File: src/rtl/ldtbl_loader.sv
// ldtbl_loader: streams host words into an external lookup table.
// Each table entry takes three host words (hi, lo, map), each written to its
// own table slot. An optional read-back pass compares the entry with the
// captured words. The first failing entry is recorded in a sticky error flag.
module ldtbl_loader #(
  parameter int DATA_W  = 32,
  parameter int LDTBL_W = 48,
  parameter int MAP_W   = 12
) (
  input  logic              clk,
  input  logic              rst_n,
  input  logic              i_start,
  input  logic              i_abort,
  input  logic              i_verify,
  input  logic [3:0]        i_base,
  input  logic [4:0]        i_count,
  input  logic              i_vld,
  output logic              o_rdy,
  input  logic [DATA_W-1:0] i_data,
  output logic              o_exwe,
  output logic              o_exre,
  output logic [5:0]        o_exa,
  output logic [DATA_W-1:0] o_exwd,
  input  logic [DATA_W-1:0] i_exrd,
  output logic              o_busy,
  output logic              o_done,
  output logic              o_err,
  output logic [3:0]        o_errent
);

  // Width of each half of a table entry (hi and lo).
  localparam int HALF_W = LDTBL_W / 2;
  // Bits of the hi half that appear above the lo half in the packed read-back word.
  localparam int TOP_W  = DATA_W - HALF_W;

  typedef enum logic [2:0] {
    S_IDLE,
    S_FETCH,
    S_WRITE,
    S_RD_TBL,
    S_RD_MAP,
    S_DONE
  } state_t;

  // Slot select bits for each write phase: hi, then lo, then map.
  function automatic logic [1:0] sel_for(input logic [1:0] phase);
    case (phase)
      2'd0:    sel_for = 2'b10;
      2'd1:    sel_for = 2'b01;
      default: sel_for = 2'b11;
    endcase
  endfunction

  state_t            state_q, state_d;
  logic [1:0]        phase_q;
  logic [3:0]        entry_q;
  logic [4:0]        remain_q;
  logic              verify_q;
  logic [TOP_W-1:0]  hi_q;
  logic [HALF_W-1:0] lo_q;
  logic [MAP_W-1:0]  map_q;

  logic [4:0] count_clamp;
  logic       take_word;
  logic       advance;
  logic       last_entry;
  logic       tbl_bad;
  logic       map_bad;
  logic       mismatch;

  assign count_clamp = (i_count > 5'd16) ? 5'd16 : i_count;
  assign last_entry  = (remain_q == 5'd1);

  // Read-back comparison: the packed slot returns lo in the low bits and the
  // low byte of hi above it; the map slot must be zero above the map width.
  assign tbl_bad  = (i_exrd[HALF_W-1:0] != lo_q) || (i_exrd[DATA_W-1:HALF_W] != hi_q);
  assign map_bad  = (i_exrd[MAP_W-1:0] != map_q) || (i_exrd[DATA_W-1:MAP_W] != '0);
  assign mismatch = ((state_q == S_RD_TBL) && tbl_bad) ||
                    ((state_q == S_RD_MAP) && map_bad);

  // Status outputs are decoded directly from the state register.
  assign o_rdy  = (state_q == S_FETCH);
  assign o_busy = (state_q == S_FETCH) || (state_q == S_WRITE) ||
                  (state_q == S_RD_TBL) || (state_q == S_RD_MAP);
  assign o_done = (state_q == S_DONE);

  // Next-state logic and per-cycle event flags.
  always_comb begin
    // NOTE: every signal written here gets a default first so no latch is inferred.
    state_d   = state_q;
    take_word = 1'b0;
    advance   = 1'b0;
    case (state_q)
      S_IDLE: begin
        if (i_start) state_d = (count_clamp == 5'd0) ? S_DONE : S_FETCH;
      end
      S_FETCH: begin
        // Abort wins over a simultaneous handshake; the word is dropped.
        if (i_abort) begin
          state_d = S_IDLE;
        end else if (i_vld) begin
          take_word = 1'b1;
          state_d   = S_WRITE;
        end
      end
      S_WRITE: begin
        if (i_abort) begin
          state_d = S_IDLE;
        end else if (phase_q != 2'd2) begin
          state_d = S_FETCH;
        end else if (verify_q) begin
          state_d = S_RD_TBL;
        end else begin
          advance = 1'b1;
          state_d = last_entry ? S_DONE : S_FETCH;
        end
      end
      S_RD_TBL: begin
        state_d = i_abort ? S_IDLE : S_RD_MAP;
      end
      S_RD_MAP: begin
        if (i_abort) begin
          state_d = S_IDLE;
        end else begin
          advance = 1'b1;
          state_d = last_entry ? S_DONE : S_FETCH;
        end
      end
      S_DONE: begin
        state_d = S_IDLE;
      end
      default: begin
        state_d = S_IDLE;
      end
    endcase
  end

  // State register.
  always_ff @(posedge clk or negedge rst_n) begin
    // NOTE: sequential state uses non-blocking assignments so every register
    // samples the pre-edge value of every other register.
    if (!rst_n) state_q <= S_IDLE;
    else        state_q <= state_d;
  end

  // Load parameters, entry/phase tracking, captured words and error status.
  always_ff @(posedge clk or negedge rst_n) begin
    // NOTE: the captured words are plain registers, not a memory, so they are
    // reset with everything else and never carry stale X into a comparison.
    if (!rst_n) begin
      phase_q  <= 2'd0;
      entry_q  <= 4'd0;
      remain_q <= 5'd0;
      verify_q <= 1'b0;
      hi_q     <= '0;
      lo_q     <= '0;
      map_q    <= '0;
      o_err    <= 1'b0;
      o_errent <= 4'd0;
    end else begin
      if ((state_q == S_IDLE) && i_start) begin
        phase_q  <= 2'd0;
        entry_q  <= i_base;
        remain_q <= count_clamp;
        verify_q <= i_verify;
        o_err    <= 1'b0;
        o_errent <= 4'd0;
      end

      if (take_word) begin
        case (phase_q)
          2'd0:    hi_q  <= i_data[TOP_W-1:0];
          2'd1:    lo_q  <= i_data[HALF_W-1:0];
          default: map_q <= i_data[MAP_W-1:0];
        endcase
      end

      if ((state_q == S_WRITE) && !i_abort && (phase_q != 2'd2)) begin
        phase_q <= phase_q + 2'd1;
      end

      if (advance) begin
        phase_q  <= 2'd0;
        entry_q  <= entry_q + 4'd1;
        remain_q <= remain_q - 5'd1;
      end

      // Only the first failing entry of a load is recorded.
      if (mismatch) begin
        o_err <= 1'b1;
        if (!o_err) o_errent <= entry_q;
      end
    end
  end

  // Registered table strobes, address and write data; the strobes are
  // decoded from the next state so they are high exactly in their state.
  always_ff @(posedge clk or negedge rst_n) begin
    if (!rst_n) begin
      o_exwe <= 1'b0;
      o_exre <= 1'b0;
      o_exa  <= 6'd0;
      o_exwd <= '0;
    end else begin
      o_exwe <= (state_d == S_WRITE);
      o_exre <= (state_d == S_RD_TBL) || (state_d == S_RD_MAP);
      if (take_word) begin
        o_exa  <= {entry_q, sel_for(phase_q)};
        o_exwd <= i_data;
      end else if (state_d == S_RD_TBL) begin
        o_exa <= {entry_q, 2'b00};
      end else if (state_d == S_RD_MAP) begin
        o_exa <= {entry_q, 2'b11};
      end
    end
  end

endmodule

File: config.mk
export PLATFORM = ihp-sg13g2
export DESIGN_NAME = ldtbl_loader
export DESIGN_NICKNAME = d
export VERILOG_FILES = /design/src/rtl/ldtbl_loader.sv
export SDC_FILE = /design/constraint.sdc
export NUM_CORES = 1
export LEC_CHECK = 0
export ABC_AREA = 1
export BUFFER_PORTS_ARGS = -buffer_cell sg13g2_buf_2
export CORE_MARGIN = 24
export CORE_UTILIZATION = 45
export CTS_CLUSTER_SIZE = 6
export DETAILED_ROUTE_END_ITERATION = 12
export PLACE_DENSITY = 0.79
export SLEW_MARGIN = 30
export SYNTH_ARGS = -nofsm -noshare
export SYNTH_HDL_FRONTEND = slang
export SYNTH_SLANG_ARGS = --single-unit
File: constraint.sdc
create_clock -name clk -period 1.03 [get_ports clk]
set_input_delay 0.0515 -clock clk [delete_from_list [all_inputs] [get_ports clk]]
set_output_delay 0.0515 -clock clk [all_outputs]
set_load 0.05 [all_outputs]
File: ihp-sg13g2_excerpts/config.mk
# Excerpt of ihp-sg13g2/config.mk
# The design's config.mk overrides what is set with ?=.
export DONT_USE_CELLS += \
sg13g2_lgcp_1 \
sg13g2_sighold \
sg13g2_slgcp_1 \
sg13g2_dfrbp_2
export MIN_ROUTING_LAYER    ?= Metal2
export MAX_ROUTING_LAYER    ?= Metal5
File: ihp-sg13g2_excerpts/tech.lef
# Excerpt of ihp-sg13g2/lef/sg13g2_tech.lef
LAYER Metal2
  TYPE ROUTING ;
  DIRECTION VERTICAL ;
  PITCH 0.48 ;
  WIDTH 0.20 ;
END Metal2
LAYER Metal3
  TYPE ROUTING ;
  DIRECTION HORIZONTAL ;
  PITCH 0.42 ;
  WIDTH 0.20 ;
END Metal3
LAYER Metal4
  TYPE ROUTING ;
  DIRECTION VERTICAL ;
  PITCH 0.48 ;
  WIDTH 0.20 ;
END Metal4
LAYER Metal5
  TYPE ROUTING ;
  DIRECTION HORIZONTAL ;
  PITCH 0.42 ;
  WIDTH 0.20 ;
END Metal5
# Excerpt of ihp-sg13g2/lef/sg13g2_stdcell.lef
SITE CoreSite
  CLASS CORE ;
  SIZE 0.48 BY 3.78 ;
END CoreSite
File: ihp-sg13g2_excerpts/setRC.tcl
# Excerpt of ihp-sg13g2/setRC.tcl
# Resistance in kohm and capacitance in pF, per um of wire. Final timing uses extracted values instead.
set_layer_rc -layer Metal2 -resistance 2.53519E-03 -capacitance 1.69121E-04
set_layer_rc -layer Metal3 -resistance 1.54329E-03 -capacitance 1.82832E-04
set_layer_rc -layer Metal4 -resistance 6.31424E-04 -capacitance 1.66454E-04
set_layer_rc -layer Metal5 -resistance 6.84051E-04 -capacitance 8.57431E-05
set_wire_rc -signal -resistance 2.07259E-03 -capacitance 1.73072E-04
set_wire_rc -clock -resistance 2.48603E-03 -capacitance 1.44812E-04
File: ihp-sg13g2_excerpts/cells.lib
/* An excerpt, not the whole library; the values are those that the flow read. It holds, for a
   selection of cell families, the type with the most instances after synthesis of run 1. Some cells
   of the worst setup path after layout of run 1 are included. Some of that path's arcs have their
   delay table, with only the index points near the path's slews and loads. Everything else is left
   out. */
/* ihp-sg13g2/lib/sg13g2_stdcell_typ_1p20V_25C.lib */
library (sg13g2_stdcell_typ_1p20V_25C) {
  delay_model : table_lookup;
  capacitive_load_unit (1,pf);
  leakage_power_unit : "1pW";
  time_unit : "1ns";
  voltage_unit : "1V";
  nom_temperature : 25;
  nom_voltage : 1.2;
  operating_conditions (sg13g2_stdcell_typ_1p20V_25C) {
    process : 1;
    temperature : 25;
    voltage : 1.2;
  }
  lu_table_template (TIMING_DELAY_7x7ds1) {
    variable_1 : input_net_transition;
    variable_2 : total_output_net_capacitance;
  }
  cell (sg13g2_a21oi_2) {
    area : 14.5152;
    pin (Y) {
      direction : "output";
      function : "!((A1*A2)+B1)";
      max_capacitance : 0.6;
      timing () {
        related_pin : "A2";
        timing_sense : negative_unate;
        timing_type : combinational;
        cell_fall (TIMING_DELAY_7x7ds1) {
          index_1 ("0.0186, 0.0966, 0.174");
          index_2 ("0.001, 0.0468, 0.078");
          values ( \
            "0.0407251, 0.137925, 0.202065", \
            "0.0687005, 0.175312, 0.239961", \
            "0.0866366, 0.20758, 0.274904" \
          );
        }
      }
    }
    pin (A1) {
      direction : "input";
      capacitance : 0.00581304;
    }
    pin (A2) {
      direction : "input";
      capacitance : 0.00608028;
    }
    pin (B1) {
      direction : "input";
      capacitance : 0.00564011;
    }
  }
  cell (sg13g2_buf_8) {
    area : 23.5872;
    pin (X) {
      direction : "output";
      function : "A";
      max_capacitance : 2.4;
      timing () {
        related_pin : "A";
        timing_sense : positive_unate;
        timing_type : combinational;
        cell_fall (TIMING_DELAY_7x7ds1) {
          index_1 ("0.0186, 0.0966");
          index_2 ("0.001, 0.1872, 0.312");
          values ( \
            "0.0630408, 0.128584, 0.164302", \
            "0.100198, 0.166951, 0.202729" \
          );
        }
      }
    }
    pin (A) {
      direction : "input";
      capacitance : 0.00856578;
    }
  }
  cell (sg13g2_dfrbpq_1) {
    area : 48.9888;
    cell_leakage_power : 510.516;
    pin (Q) {
      direction : "output";
      function : "IQ";
      max_capacitance : 0.3;
    }
    pin (CLK) {
      direction : "input";
      capacitance : 0.00276968;
    }
    pin (D) {
      direction : "input";
      capacitance : 0.00141962;
    }
    pin (RESET_B) {
      direction : "input";
      capacitance : 0.00508666;
    }
    ff (IQ,IQN) {
      clear : "RESET_B'";
      clocked_on : "CLK";
      next_state : "D";
    }
  }
  cell (sg13g2_nand2_1) {
    area : 7.2576;
    cell_leakage_power : 81.2456;
    pin (Y) {
      direction : "output";
      function : "!(A*B)";
      max_capacitance : 0.3;
    }
    pin (A) {
      direction : "input";
      capacitance : 0.00288593;
    }
    pin (B) {
      direction : "input";
      capacitance : 0.00297812;
    }
  }
  cell (sg13g2_nand3b_1) {
    area : 12.7008;
    pin (Y) {
      direction : "output";
      function : "!(!A_N*B*C)";
      max_capacitance : 0.3;
      timing () {
        related_pin : "C";
        timing_sense : negative_unate;
        timing_type : combinational;
        cell_fall (TIMING_DELAY_7x7ds1) {
          index_1 ("0.174, 0.3294");
          index_2 ("0.001, 0.0234");
          values ( \
            "0.10193, 0.253028", \
            "0.125252, 0.297875" \
          );
        }
      }
    }
    pin (A_N) {
      direction : "input";
      capacitance : 0.00222256;
    }
    pin (B) {
      direction : "input";
      capacitance : 0.00297309;
    }
    pin (C) {
      direction : "input";
      capacitance : 0.00298984;
    }
  }
  cell (sg13g2_nor2_1) {
    area : 7.2576;
    cell_leakage_power : 82.9235;
    pin (Y) {
      direction : "output";
      function : "!(A+B)";
      max_capacitance : 0.3;
    }
    pin (A) {
      direction : "input";
      capacitance : 0.00304068;
    }
    pin (B) {
      direction : "input";
      capacitance : 0.00291906;
    }
  }
  cell (sg13g2_nor4_2) {
    area : 21.7728;
    pin (Y) {
      direction : "output";
      function : "!(A+B+C+D)";
      max_capacitance : 0.6;
      timing () {
        related_pin : "C";
        timing_sense : negative_unate;
        timing_type : combinational;
        cell_rise (TIMING_DELAY_7x7ds1) {
          index_1 ("0.0186, 0.0966, 0.174");
          index_2 ("0.001, 0.0468");
          values ( \
            "0.0914896, 0.366506", \
            "0.115165, 0.392629", \
            "0.13108, 0.416917" \
          );
        }
      }
    }
    pin (A) {
      direction : "input";
      capacitance : 0.00575888;
    }
    pin (B) {
      direction : "input";
      capacitance : 0.00571716;
    }
    pin (C) {
      direction : "input";
      capacitance : 0.00567206;
    }
    pin (D) {
      direction : "input";
      capacitance : 0.00553397;
    }
  }
  cell (sg13g2_o21ai_1) {
    area : 9.072;
    cell_leakage_power : 126.64;
    pin (Y) {
      direction : "output";
      function : "!((A1+A2)*B1)";
      max_capacitance : 0.3;
    }
    pin (A1) {
      direction : "input";
      capacitance : 0.00337155;
    }
    pin (A2) {
      direction : "input";
      capacitance : 0.0033406;
    }
    pin (B1) {
      direction : "input";
      capacitance : 0.00320963;
    }
  }
}
=== Word-level counts from Yosys, hierarchy flattened ===
Cells that the tools add are included.

* Register bits: 104
* Input bits: 79
* Output and inout bits: 48
* Word-level logic and storage cells: 94

* Add/sub/neg operators: 3
* Order comparisons: 1
* Eq/ne operators: 14
* Multiplexer cells: 36
* Bitwise operators: 1
* Reduce and logical (&&, ||, !) cells: 25

{| class="wikitable"
|+ Operator list
! kind !! count
|-
| two-way mux 3 bit || 10
|-
| != test 24 bit || 1
|-
| two-way mux 4 bit || 5
|-
| nonzero test 20 bit || 1
|-
| two-way mux 6 bit || 3
|-
| two-way mux 5 bit || 3
|-
| one-hot mux 3 bit (5 select lines) || 1
|-
| equality test 3 x 2 -> 1 bit, second input constant || 4
|-
| != test 12 bit || 1
|-
| equality test 3 bit, second input constant || 3
|-
| two-way mux 1 bit || 9
|-
| != test 8 bit || 1
|-
| logical OR 1 bit || 7
|-
| two-way mux 2 bit || 3
|-
| AND reduction 2 bit || 3
|-
| nonzero test 3 bit || 2
|-
| equality test 5 x 1 -> 1 bit, second input constant || 1
|-
| > comparator 5 bit, second input constant || 1
|-
| logical AND 1 bit || 5
|-
| zero test 5 bit || 1
|-
| subtractor 5 x 1 -> 5 bit, second input constant || 1
|-
| adder 4 x 1 -> 4 bit, second input constant || 1
|-
| one-hot mux 2 bit (2 select lines) || 1
|-
| nonzero test 2 bit || 2
|-
| other kinds (10) || 10
|}

=== Depth between registers and ports, before layout ===
Gate-level depths: netlist of run 1.

* Depth in word-level cells: 10
* Gate-level depth with buffers: 13
* Depth with buffers taken out: 13

=== Worst setup path before layout of run 1 ===
No wires, ideal clock.

* Path kind: flip-flop to flip-flop
* From: register state_q[0]
* To: register hi_q[0]
* Setup time: 0.127 ns
* Data arrival time: 1.191 ns
* Required time: 0.903 ns
* Setup slack: -0.288 ns
* Cell stages (with the launch flop): 11
* Path buffers: 3
* Clock period less this slack: 1.318 ns
* Cells stage by stage: dfrbpq_1 -> inv_2 -> nor3_2 -> and2_1 -> nand2_1 -> buf_2 -> inv_4 -> nand3_1 -> buf_4 -> buf_4 -> o21ai_1

* Longest elaborated chain between the ends: 3

{| class="wikitable"
|+ RTL lines
! what !! RTL line !! text
|-
| start: declaration || 54 || <nowiki>state_t state_q, state_d;</nowiki>
|-
| start signal: assignment || 143 || <nowiki>else state_q <= state_d;</nowiki>
|-
| equality test 3 x 1 -> 1 bit || - ||
|-
| via o_rdy || 18 || <nowiki>output logic o_rdy,</nowiki>
|-
| two-way mux 1 bit || 93 || <nowiki>case (state_q)</nowiki>
|-
| via take_word || 64 || <nowiki>logic take_word;</nowiki>
|-
| AND reduction 2 bit (no line) || - ||
|-
| end signal: assignment || 172 || <nowiki>2'd0: hi_q <= i_data[TOP_W-1:0];</nowiki>
|-
| end: declaration || 59 || <nowiki>logic [TOP_W-1:0] hi_q;</nowiki>
|}

The timed path passes the listed nets, and every way through them passes these cells.
A chain may end at the register's enable or synchronous reset.

=== Final worst setup path of run 1 ===
* From: register state_q[0]
* To: register remain_q[1]

* Longest elaborated chain between the ends: 3
* Elaborated cells on any way between the ends: 7
* Classes of those cells: eq/ne: 2; mux: 2; reduce/logical: 3

{| class="wikitable"
|+ RTL lines
! what !! RTL line !! text
|-
| equality test 3 bit (tied with other cells) || 93 ||
|-
| one-hot mux 1 bit (2 select lines) / logical AND 1 bit (equally long branches) || 93, 161 ||
|-
| two-way mux 5 bit / nonzero test 2 bit (equally long branches) || - ||
|-
| end signal: assignment || 164 || <nowiki>remain_q <= count_clamp;</nowiki>
|-
| end signal: assignment || 185 || <nowiki>remain_q <= remain_q - 5'd1;</nowiki>
|-
| end: declaration || 57 || <nowiki>logic [4:0] remain_q;</nowiki>
|}

Parallel ways exist; a longest one is shown, timed or not.

=== Cells and area after synthesis of run 1, for the excerpt's cell types ===
{| class="wikitable"
|+ Instances and area
! library cell !! count !! area (sq um)
|-
| nand2_1 || 124 || 899.9
|-
| dfrbpq_1 || 104 || 5094.8
|-
| o21ai_1 || 80 || 725.8
|-
| nor2_1 || 45 || 326.6
|-
| buf_8 || 2 || 47.2
|-
| nor4_2 || 1 || 21.8
|-
| nand3b_1 || 1 || 12.7
|-
| types not in the excerpt (24) || 179 || 1836.0
|-
| all cells || 536 || 8964.8
|}

=== Cell delays on the worst setup path of the routed design of run 1 ===
Loads are pin plus wire capacitance. Wire resistance can move a delay away from a plain table lookup.

* Path kind: flip-flop to flip-flop
* Launch clock arrival: 0.2976 ns

{| class="wikitable"
|+ Arc by arc
! library cell !! pins !! edge in and out !! input wire delay (ns) !! input slew (ns) !! fanout !! load (pF) !! cell delay (ns) !! output arrival (ns)
|-
| dfrbpq_2 || CLK->Q || rise->fall || 0.0000 || 0.0292 || 3 || 0.0201 || 0.1978 || 0.4954
|-
| buf_8 || A->X || fall->fall || 0.0002 || 0.0434 || 2 || 0.0128 || 0.0790 || 0.5747
|-
| nor4_2 || C->Y || fall->rise || 0.0002 || 0.0212 || 2 || 0.0171 || 0.1888 || 0.7637
|-
| nand3b_1 || C->Y || rise->fall || 0.0004 || 0.1961 || 1 || 0.0066 || 0.1438 || 0.9079
|-
| nand2_2 || A->Y || fall->rise || 0.0001 || 0.0908 || 5 || 0.0309 || 0.0951 || 1.0031
|-
| buf_2 || A->X || rise->rise || 0.0003 || 0.0868 || 1 || 0.0107 || 0.1038 || 1.1072
|-
| nor2_2 || A->Y || rise->fall || 0.0002 || 0.0352 || 5 || 0.0216 || 0.0570 || 1.1644
|-
| a22oi_1 || B1->Y || fall->rise || 0.0003 || 0.0458 || 1 || 0.0125 || 0.1364 || 1.3011
|-
| a21oi_2 || A2->Y || rise->fall || 0.0002 || 0.1398 || 1 || 0.0091 || 0.0990 || 1.4004
|}

* Data arrival time: 1.4005 ns
* Required time: 1.2038 ns
* Setup slack: -0.1966 ns

==> results.py, run 1 <==
metrics = {
    "global_routing": {
        "overflow": 0,
        "grtUsageTotal_pct": 8.63,
        "grt_max_degree": 17,
        "antenna_found_initial": 0,
        "first_global_vias": 4853,
        "grt_pass1_wl_um": 34600,
    },
    "clock_tree": {
        "cts-buffers-inserted": 17,
        "h-tree-depth": 4,
        "clockBufferDepth": 2,
        "cts_tree": "built",
        "clock-root-buffer": "buf_8",
        "clock_latency_ns": 0.30,
        "cts.sinks": 104,
        "clk_pin_slew_ns": 0.03,
    },
    "finish": {
        "fin_util_pct": 68.3,
        "seq_area_um2": 5110,
        "layout-drive-gt1-share_pct": 30.8,
        "fill_cells": 830,
        "layout-area-overhead-vs-synth_pct": 46.4,
        "nets": 918,
        "antenna_cells": 0,
        "multi_input_area_um2": 3540,
    },
    "die": {
        "rows": 36,
        "core_area_um2": 19200,
        "design.portCount": 127,
        "n_tap_cell": 0,
        "die_y_um": 189,
        "fp.dieW_um": 189,
        "dieArea_um2": 35800,
        "initial_utilization_pct": 46.7,
    },
    "routing": {
        "antenna_left": 0,
        "num_vias": 4906,
        "drt_first_iter_violations": 312,
        "wl_um": 23900,
        "dr.pass1.iters": 4,
        "via_per_inst": 5.81,
        "drc": 0,
        "wire_per_inst_um": 28.3,
    },
    "yosys": {
        "synth_area_per_cell_um2": 16.7,
        "yosysTopAreaCell": "dfrbpq_1",
        "syn_inst": 536,
        "seq_area_frac_synth_pct": 56.8,
        "synthFlopType": "dfrbpq_1",
        "synthTopCellsByCount": "nand2_1, dfrbpq_1, o21ai_1, inv_1, nor2_1",
        "synth.distinct_cells": 31,
        "syn-num-nets": 615,
        "synth_area_leaders": "dfrbpq_1, nand2_1, o21ai_1",
        "synth.top_cell.area_share_pct": 56.8,
        "synth_warnings": 1,
        "yosysMostFrequentCell": "nand2_1",
        "synth_area_um2": 8960,
        "synth-seq-cells": 104,
    },
    "timing": {
        "hold-worst-slack_ns": 0.00912,
        "hold_viol": 0,
        "worst_pin_slew_ns": 0.251,
        "slew_violations": 0,
        "skew_ns": 0.00945,
        "period_needed_ns": 1.23,
        "drv_fanout": 1,
        "setup_violations": 100,
        "fmax_mhz": 815,
        "rsz0062_at_grt": "yes",
        "fin_ws_ns": -0.197,
        "slew_headroom_pct": 90.0,
        "final.period_utilization_pct": 119,
    },
    "setup_path": {
        "worst_ep_arrival_time_ns": 1.40,
        "startpoint_type": "flip-flop",
        "slowest_stage": "dfrbpq_2",
        "r2r_slack_ns": -0.20,
        "required_ns": 1.20,
        "worstPathCellList": "buf_8 -> nor4_2 -> nand3b_1 -> nand2_2 -> buf_2 -> nor2_2 -> a22oi_1 -> a21oi_2",
        "regToRegStartpoint": "state_q[0]",
        "critical_path.max_stage_delay_ns": 0.20,
        "endpoint": "remain_q[1]",
        "timing.rr.end": "remain_q[1]",
        "path_buf_inv": 2,
        "cp_top_family": "simple AND/OR/NAND/NOR gates",
        "endpoint_kind": "flip-flop",
        "crit_cells": 8,
        "critPathMaxFanout": 5,
        "r2r_cells": 8,
        "path_class": "flip-flop to flip-flop",
        "startpoint": "state_q[0]",
    },
    "power_and_ir_drop": {
        "ir_drop_mv": 19.4,
        "power_uw": 16100,
        "powerDensity_nw_per_um2": 1220,
        "p_leak_uw": 0.510,
    },
    "outcome": {
        "violations": "fanout limit, setup timing",
        "status": "finished, violations left",
    },
    "placement": {
        "dp_hpwl_um": 16600,
        "port_buffers": 126,
        "gp_congestion": 0.551,
    },
    "worst_hold_path": {
        "hold_class": "input pin to async pin",
    },
    "flow_run": {
        "drv_cap": 0,
    },
}
routing by layer:
layer   GRT usage, %  vias up  wire, um
Metal5             0        -         0
Metal4         0.792        0      1700
Metal3          11.5      201      8800
Metal2          23.7     2273     13400
Metal1             -     2432         -
metrics by stage:
step / cells / instance area (um2) / setup slack, ns / TNS, ns
after floorplan: 536 / 9050 / -0.277 / -19.63
after global placement: 757 / 11000 / -0.101 / -2.20
after detailed placement: 757 / 11000 / -0.209 / -5.85
after CTS: 835 / 12900 / -0.0608 / -1.42
after global routing: 845 / 13100 / -0.255 / -19.06
final: 845 / 13100 / -0.197 / -13.10
kinds of logic after synthesis:
family          count (synthesis)  synth area share [%]
simple gates                  215                  18.8
flops                         104                  56.8
compound gates                 96                  9.92
buf+inv                        69                  5.61
xor+xnor                       41                  6.64
mux                            11                  2.23
placed cells by master, fill, tap and decap left out, types with 8 or more instances in the layout:
cell / Yosys / routed
buf_16: 0 / 21
mux2_1: 11 / 11
dfrbpq_1: 104 / 96
nand2_2: 3 / 23
o21ai_1: 80 / 80
nand2_1: 124 / 104
dlygate4sd3_1: 0 / 35
inv_1: 45 / 52
nand3_1: 16 / 16
buf_4: 4 / 9
buf_8: 2 / 23
dfrbpq_2: 0 / 8
xnor2_1: 39 / 39
buf_1: 3 / 87
nor2_1: 45 / 30
nor2_2: 1 / 16
buf_2: 10 / 145
timing repair:
item,in CTS,in global routing
resized for setup,60,38
pin swaps,24,31
endpoints found under the setup margin,97,102
endpoints found under the hold margin,55,0
setup buffers,19,15
hold buffers,35,0
power by group:
part | internal, uW | total [uW] | switching, uW
Clock | 2350 | 3520 | 1170
Combinational | 1760 | 4490 | 2730
Sequential | 7490 | 8060 | 567
Total | 11600 | 16100 | 4470
worst min path at each step:
| stage | cells after the start | slack [ns] | to |
|---|---|---|---|
| after global routing | 1 | 0.002 | lo_q[13] |
| final | 1 | 0.009 | lo_q[13] |
| after global placement | 3 | 0.23 | entry_q[0] |
| after detailed placement | 3 | 0.23 | entry_q[0] |
| after CTS | 3 | 0.0005 | state_q[0] |
| after floorplan | 0 | 0.15 | entry_q[0] |
flip-flops by register name, summed over array words and instances, names as in the netlist, 2 cells and up:
name      flops
o_errent      4
lo_q         24
hi_q          8
o_exa         6
state_q       3
phase_q       2
map_q        12
o_exwd       32
remain_q      5
entry_q       4
worst reg2reg max path, stage by stage (launching register included):
cell and delay (ns):
dfrbpq_2 0.20, buf_8 0.08, nor4_2 0.19, nand3b_1 0.14, nand2_2 0.10, buf_2 0.10
nor2_2 0.06, a22oi_1 0.14, a21oi_2 0.10
layout make-up:
cell class	count	share of cell area, %
inverters	50	2.21
multi-input cells	363	26.9
flip-flops and latches	104	38.9
clock inverters	8	0.332
clock buffers	17	5.71
repair buffers	303	25.9
No activity file was read; power rests on OpenSTA's default activity.
==> inputs of run 2 (changes only) <==
Settings changed: GPL_ROUTABILITY_DRIVEN from default to 0, SETUP_SLACK_MARGIN from default to 0.3.
==> run 2 against run 1 <==
The run still ends with fanout limit, setup timing unresolved. Fmax increased by 1.8%. Highest routed layer is now Metal5. Routed wire length is 3.7% higher. Critical path type unchanged. Worst setup slack improved by 0.022 ns. Largest cell class unchanged. Largest power group unchanged.
==> results.py, run 2 (same netlist as run 1, synthesis figures left out) <==
metrics = {
    "outcome": {
        "status": "finished, violations left",
        "violations": "fanout limit, setup timing",
    },
    "setup_path": {
        "r2r_cells": 12,
        "critPathMaxFanout": 6,
        "worst_ep_arrival_time_ns": 1.39,
        "startpoint_type": "flip-flop",
        "endpoint_kind": "flip-flop",
        "required_ns": 1.21,
        "path_class": "flip-flop to flip-flop",
    },
    "finish": {
        "antenna_cells": 0,
        "layout-area-overhead-vs-synth_pct": 53.3,
        "final_cells": 845,
        "final_cell_mix": "buf_2, nand2_1, dfrbpq_1",
        "fill_cells": 727,
        "fin_util_pct": 71.6,
        "regMostFlops": "o_exwd",
        "layout-drive-gt1-share_pct": 33.3,
        "nets": 911,
        "layout_commonest_cell": "buf_2",
        "multi_input_area_um2": 3560,
        "largest_reg_flops": 32,
        "largest_registers": "o_exwd (32), lo_q (24), map_q (12)",
        "seq_area_um2": 5120,
    },
    "global_routing": {
        "grt_max_degree": 17,
        "antenna_found_initial": 0,
        "first_global_vias": 4823,
        "grtUsageTotal_pct": 8.58,
        "grt_pass1_wl_um": 34500,
        "overflow": 0,
    },
    "timing": {
        "slew_headroom_pct": 88.8,
        "period_needed_ns": 1.20,
        "skew_ns": 0.00771,
        "final.period_utilization_pct": 117,
        "worst_pin_slew_ns": 0.280,
        "hold_viol": 0,
        "setup_violations": 83,
        "fin_ws_ns": -0.175,
        "rsz0062_at_grt": "yes",
        "drv_fanout": 1,
        "slew_violations": 0,
        "fmax_mhz": 830,
    },
    "routing": {
        "dr.pass1.iters": 4,
        "antenna_left": 0,
        "metal2_length_um": 13900,
        "wire_per_inst_um": 29.3,
        "via_per_inst": 5.97,
        "wl_metal4_um": 1710,
        "drc": 0,
        "num_vias": 5042,
        "metal3_length_um": 9170,
        "drt_first_iter_violations": 353,
        "wl_um": 24800,
    },
    "clock_tree": {
        "cts-buffers-inserted": 17,
        "cts.sinks": 104,
        "cts_tree": "built",
        "clock-root-buffer": "buf_8",
        "clockBufferDepth": 2,
        "clk_pin_slew_ns": 0.03,
        "clock_latency_ns": 0.30,
        "h-tree-depth": 4,
    },
    "die": {
        "rows": 36,
        "die_y_um": 189,
        "initial_utilization_pct": 46.7,
        "fp.dieW_um": 189,
        "n_tap_cell": 0,
        "dieArea_um2": 35800,
        "core_area_um2": 19200,
        "design.portCount": 127,
    },
    "power_and_ir_drop": {
        "powerDensity_nw_per_um2": 1220,
        "ir_drop_mv": 29.9,
        "p_leak_uw": 0.499,
    },
    "placement": {
        "dp_cells": 750,
        "post-place-ws_ns": -0.121,
        "port_buffers": 126,
        "dp_hpwl_um": 16700,
    },
    "worst_hold_path": {
        "hold_class": "input pin to flip-flop",
        "whs_path_depth": 4,
    },
    "flow_run": {
        "drv_cap": 0,
    },
}
run 2: cell type report:
class	count	share of cell area, %
multi-input cells	363	25.9
flip-flops and latches	104	37.2
clock buffers	24	5.82
inverters	50	2.15
clock inverters	8	0.317
repair buffers	296	28.6
run 2: worst max-delay path: stages, from the launching register on:
cell and delay, ns:
dfrbpq_2 0.19, inv_2 0.03, nand2_2 0.03, o21ai_1 0.07, nor2_1 0.13, nand2_1 0.08
nor2_1 0.06, nand3_1 0.12, nand2_1 0.07, nand2_2 0.11, buf_1 0.10, nand3_1 0.04
nand2_1 0.05
run 2: worst paths after layout:
kind	from	endpoint	slack, ns
setup / recovery	map_q[3]	o_errent[2]	-0.17
hold / removal	i_count[4]	remain_q[0]	0.02
setup reg to reg	map_q[3]	o_errent[2]	-0.17
hold reg to reg	o_exwd[16]	o_exwd[16]	0.29
max in group asynchronous	rst_n	o_exwd[24]	0.60
min in group asynchronous	rst_n	entry_q[0]	0.12
run 2: metrics by stage:
stage	cell area, um2	hold WS, ns	TNS, ns	power [uW]
floorplan	9080	0.149	-19.63	10500
global placement	10900	0.229	-2.85	11900
detailed placement	10900	0.240	-4.84	12100
CTS	13000	0.00212	-1.30	16100
global route	13700	0.00777	-11.52	17400
finish	13700	0.0187	-5.42	16800
run 2: where the power goes:
group | internal [uW] | switching, uW
clock network | 2430 | 1240
registers | 7500 | 668
logic | 2180 | 2780
total | 12100 | 4680
run 2: per-layer routing:
metal	share of wire, %	GRT usage, %
Metal5	0.053	0
Metal2	56	23.5
Metal3	37	11.9
Metal4	6.9	0.272
run 2: what timing repair did:
item / CTS / global route
endpoints found under the setup margin: 109 / 143
setup buffers: 16 / 10
resized for setup: 94 / 87
endpoints found under the hold margin: 61 / 0
hold buffers: 37 / 0
pin swaps: 23 / 10
==> inputs of run 3 (changes only) <==
Settings changed: CAP_MARGIN from default to 25, CORE_ASPECT_RATIO from default to 1.1, PLACE_DENSITY 0.79 to 0.76.
Clock period 1.03 ns to 1.5 ns, I/O delays scaled along.
==> run 3 against run 2 <==
Largest power group unchanged. Design area is 12% lower. First-iteration DRC count is 35% lower. The run ends with fanout limit unresolved. Global-route usage is 0.91 points lower. Register-to-register slack better by 0.45 ns. Sequential power is 32% lower. Non-clock buffer count is 63 lower. Final cell count is 7.5% lower. Fmax is 2.0% lower. Critical path depth is 5 lower. Die area hardly changed.
==> results.py, run 3 (same netlist as run 1, synthesis figures left out) <==
metrics = {
    "routing": {
        "antenna_left": 0,
        "wire_per_inst_um": 26.4,
        "via_per_inst": 5.60,
        "wl_um": 20700,
        "dr.pass1.iters": 4,
        "drt_first_iter_violations": 229,
        "num_vias": 4377,
        "drc": 0,
    },
    "finish": {
        "final_cells": 782,
        "nets": 848,
        "fill_cells": 946,
        "final_cell_mix": "buf_2, nand2_1, dfrbpq_1",
        "layout-area-overhead-vs-synth_pct": 34.8,
        "antenna_cells": 0,
        "largest_registers": "o_exwd (32), lo_q (24), map_q (12)",
        "seq_area_um2": 5110,
        "largest_reg_flops": 32,
        "layout_commonest_cell": "buf_2",
        "regMostFlops": "o_exwd",
        "layout-drive-gt1-share_pct": 27.2,
        "multi_input_area_um2": 3430,
    },
    "global_routing": {
        "grtUsageTotal_pct": 7.67,
        "grt_pass1_wl_um": 30700,
        "overflow": 0,
        "antenna_found_initial": 0,
        "first_global_vias": 4443,
        "grt_max_degree": 17,
    },
    "die": {
        "dieArea_um2": 35800,
        "initial_utilization_pct": 46.4,
        "fp.dieW_um": 183,
        "core_area_um2": 19300,
        "n_tap_cell": 0,
        "die_y_um": 196,
        "design.portCount": 127,
        "rows": 38,
    },
    "power_and_ir_drop": {
        "p_leak_uw": 0.548,
        "ir_drop_mv": 13.1,
        "powerDensity_nw_per_um2": 884,
    },
    "clock_tree": {
        "clockBufferDepth": 2,
        "clk_pin_slew_ns": 0.03,
        "cts.sinks": 104,
        "cts_tree": "built",
        "h-tree-depth": 4,
        "clock-root-buffer": "buf_8",
        "clock_latency_ns": 0.29,
        "cts-buffers-inserted": 17,
    },
    "setup_path": {
        "r2r_slack_ns": 0.27,
        "slowest_stage": "dfrbpq_2",
        "worst_ep_arrival_time_ns": 1.39,
        "worstPathCellList": "nor3_2 -> and2_2 -> nand2_2 -> inv_4 -> nand3_1 -> buf_4 -> o21ai_1",
        "path_buf_inv": 2,
        "path_class": "flip-flop to flip-flop",
        "critical_path.max_stage_delay_ns": 0.21,
        "endpoint_kind": "flip-flop",
        "cp_top_family": "simple AND/OR/NAND/NOR gates",
        "critPathMaxFanout": 8,
        "required_ns": 1.66,
        "startpoint_type": "flip-flop",
    },
    "timing": {
        "rsz0062_at_grt": "yes",
        "fmax_mhz": 813,
        "setup_tns_ns": 0,
        "setup_violations": 0,
        "skew_ns": 0.00510,
        "slew_violations": 0,
        "hold_viol": 0,
        "drv_fanout": 1,
        "slew_headroom_pct": 87.8,
        "worst_pin_slew_ns": 0.305,
        "final.period_utilization_pct": 82.0,
        "period_needed_ns": 1.23,
    },
    "outcome": {
        "violations": "fanout limit",
        "status": "finished, violations left",
    },
    "flow_run": {
        "drv_cap": 0,
    },
    "placement": {
        "dp_cells": 698,
        "port_buffers": 126,
        "dp_hpwl_um": 16100,
    },
    "worst_hold_path": {
        "hold_class": "input pin to flip-flop",
    },
}
## run 3: cell types whose count changed in the layout (fill, tap and decap cells not counted), moves of 4 or more
| cell | before | now |
|---|---|---|
| buf_1 | 78 | 48 |
| buf_16 | 29 | 17 |
| buf_2 | 113 | 148 |
| buf_4 | 30 | 6 |
| buf_8 | 33 | 5 |
| dfrbpq_1 | 92 | 98 |
| dfrbpq_2 | 12 | 6 |
| dlygate4sd3_1 | 37 | 33 |
| nand2_1 | 96 | 113 |
| nand2_2 | 31 | 14 |
| nor2_1 | 30 | 40 |
| nor2_2 | 16 | 6 |
## run 3: power breakdown
group,switching (uW),internal (uW)
clock network,814,1660
registers,416,5140
logic,1680,961
## run 3: timing repair
action	4_1_cts	5_1_grt
endpoints found under the hold margin	53	0
hold buffers	34	0
pin swaps	5	18
setup buffers	10	9
resized for setup	14	50
cloned	0	0
endpoints found under the setup margin	92	92
## run 3: final timing paths
| kind | startpoint | to | depth (start not counted) |
|---|---|---|---|
| max in group asynchronous | rst_n | entry_q[2] | 3 |
| max reg2reg | state_q[1] | hi_q[6] | 7 |
| max | state_q[1] | hi_q[6] | 7 |
| min | i_data[0] | lo_q[0] | 3 |
| min reg2reg | o_exwd[5] | o_exwd[5] | 2 |
| min in group asynchronous | rst_n | map_q[11] | 2 |
## run 3: area by class of cell
class | instances | share of cell area [%]
Clock buffer | 24 | 6.62
Clock inverter | 8 | 0.360
Inverter | 50 | 2.42
Multi-Input combinational cell | 363 | 28.4
Sequential cell | 104 | 42.3
Timing Repair Buffer | 233 | 19.9
## run 3: per-stage QoR
stage | hold slack (ns) | total power (uW) | worst slack [ns] | utilization, % | instance area (um2)
CTS | 0.00113 | 10700 | 0.291 | 61.2 | 11800
floorplan | 0.172 | 7230 | 0.193 | - | 9050
detailed placement | 0.268 | 8100 | 0.0860 | 53.4 | 10300
global placement | 0.267 | 8010 | 0.212 | 53.4 | 10300
global route | 0.00729 | 11100 | 0.221 | 62.6 | 12100
finish | 0.0254 | 10700 | 0.271 | 62.6 | 12100
## run 3: worst reg2reg max path, stage by stage, from the launching register on
cell and delay [ns]:
dfrbpq_2 0.21, nor3_2 0.14, and2_2 0.15, nand2_2 0.12, inv_4 0.06, nand3_1 0.16, buf_4 0.15, o21ai_1 0.11
## run 3: per-layer routing
layer	track usage, %	routed length (um)	vias up
Metal2	20.3	11400	1971
Metal5	0	0	-
Metal1	-	-	2294
Metal4	0.223	905	0
Metal3	11.2	8340	112
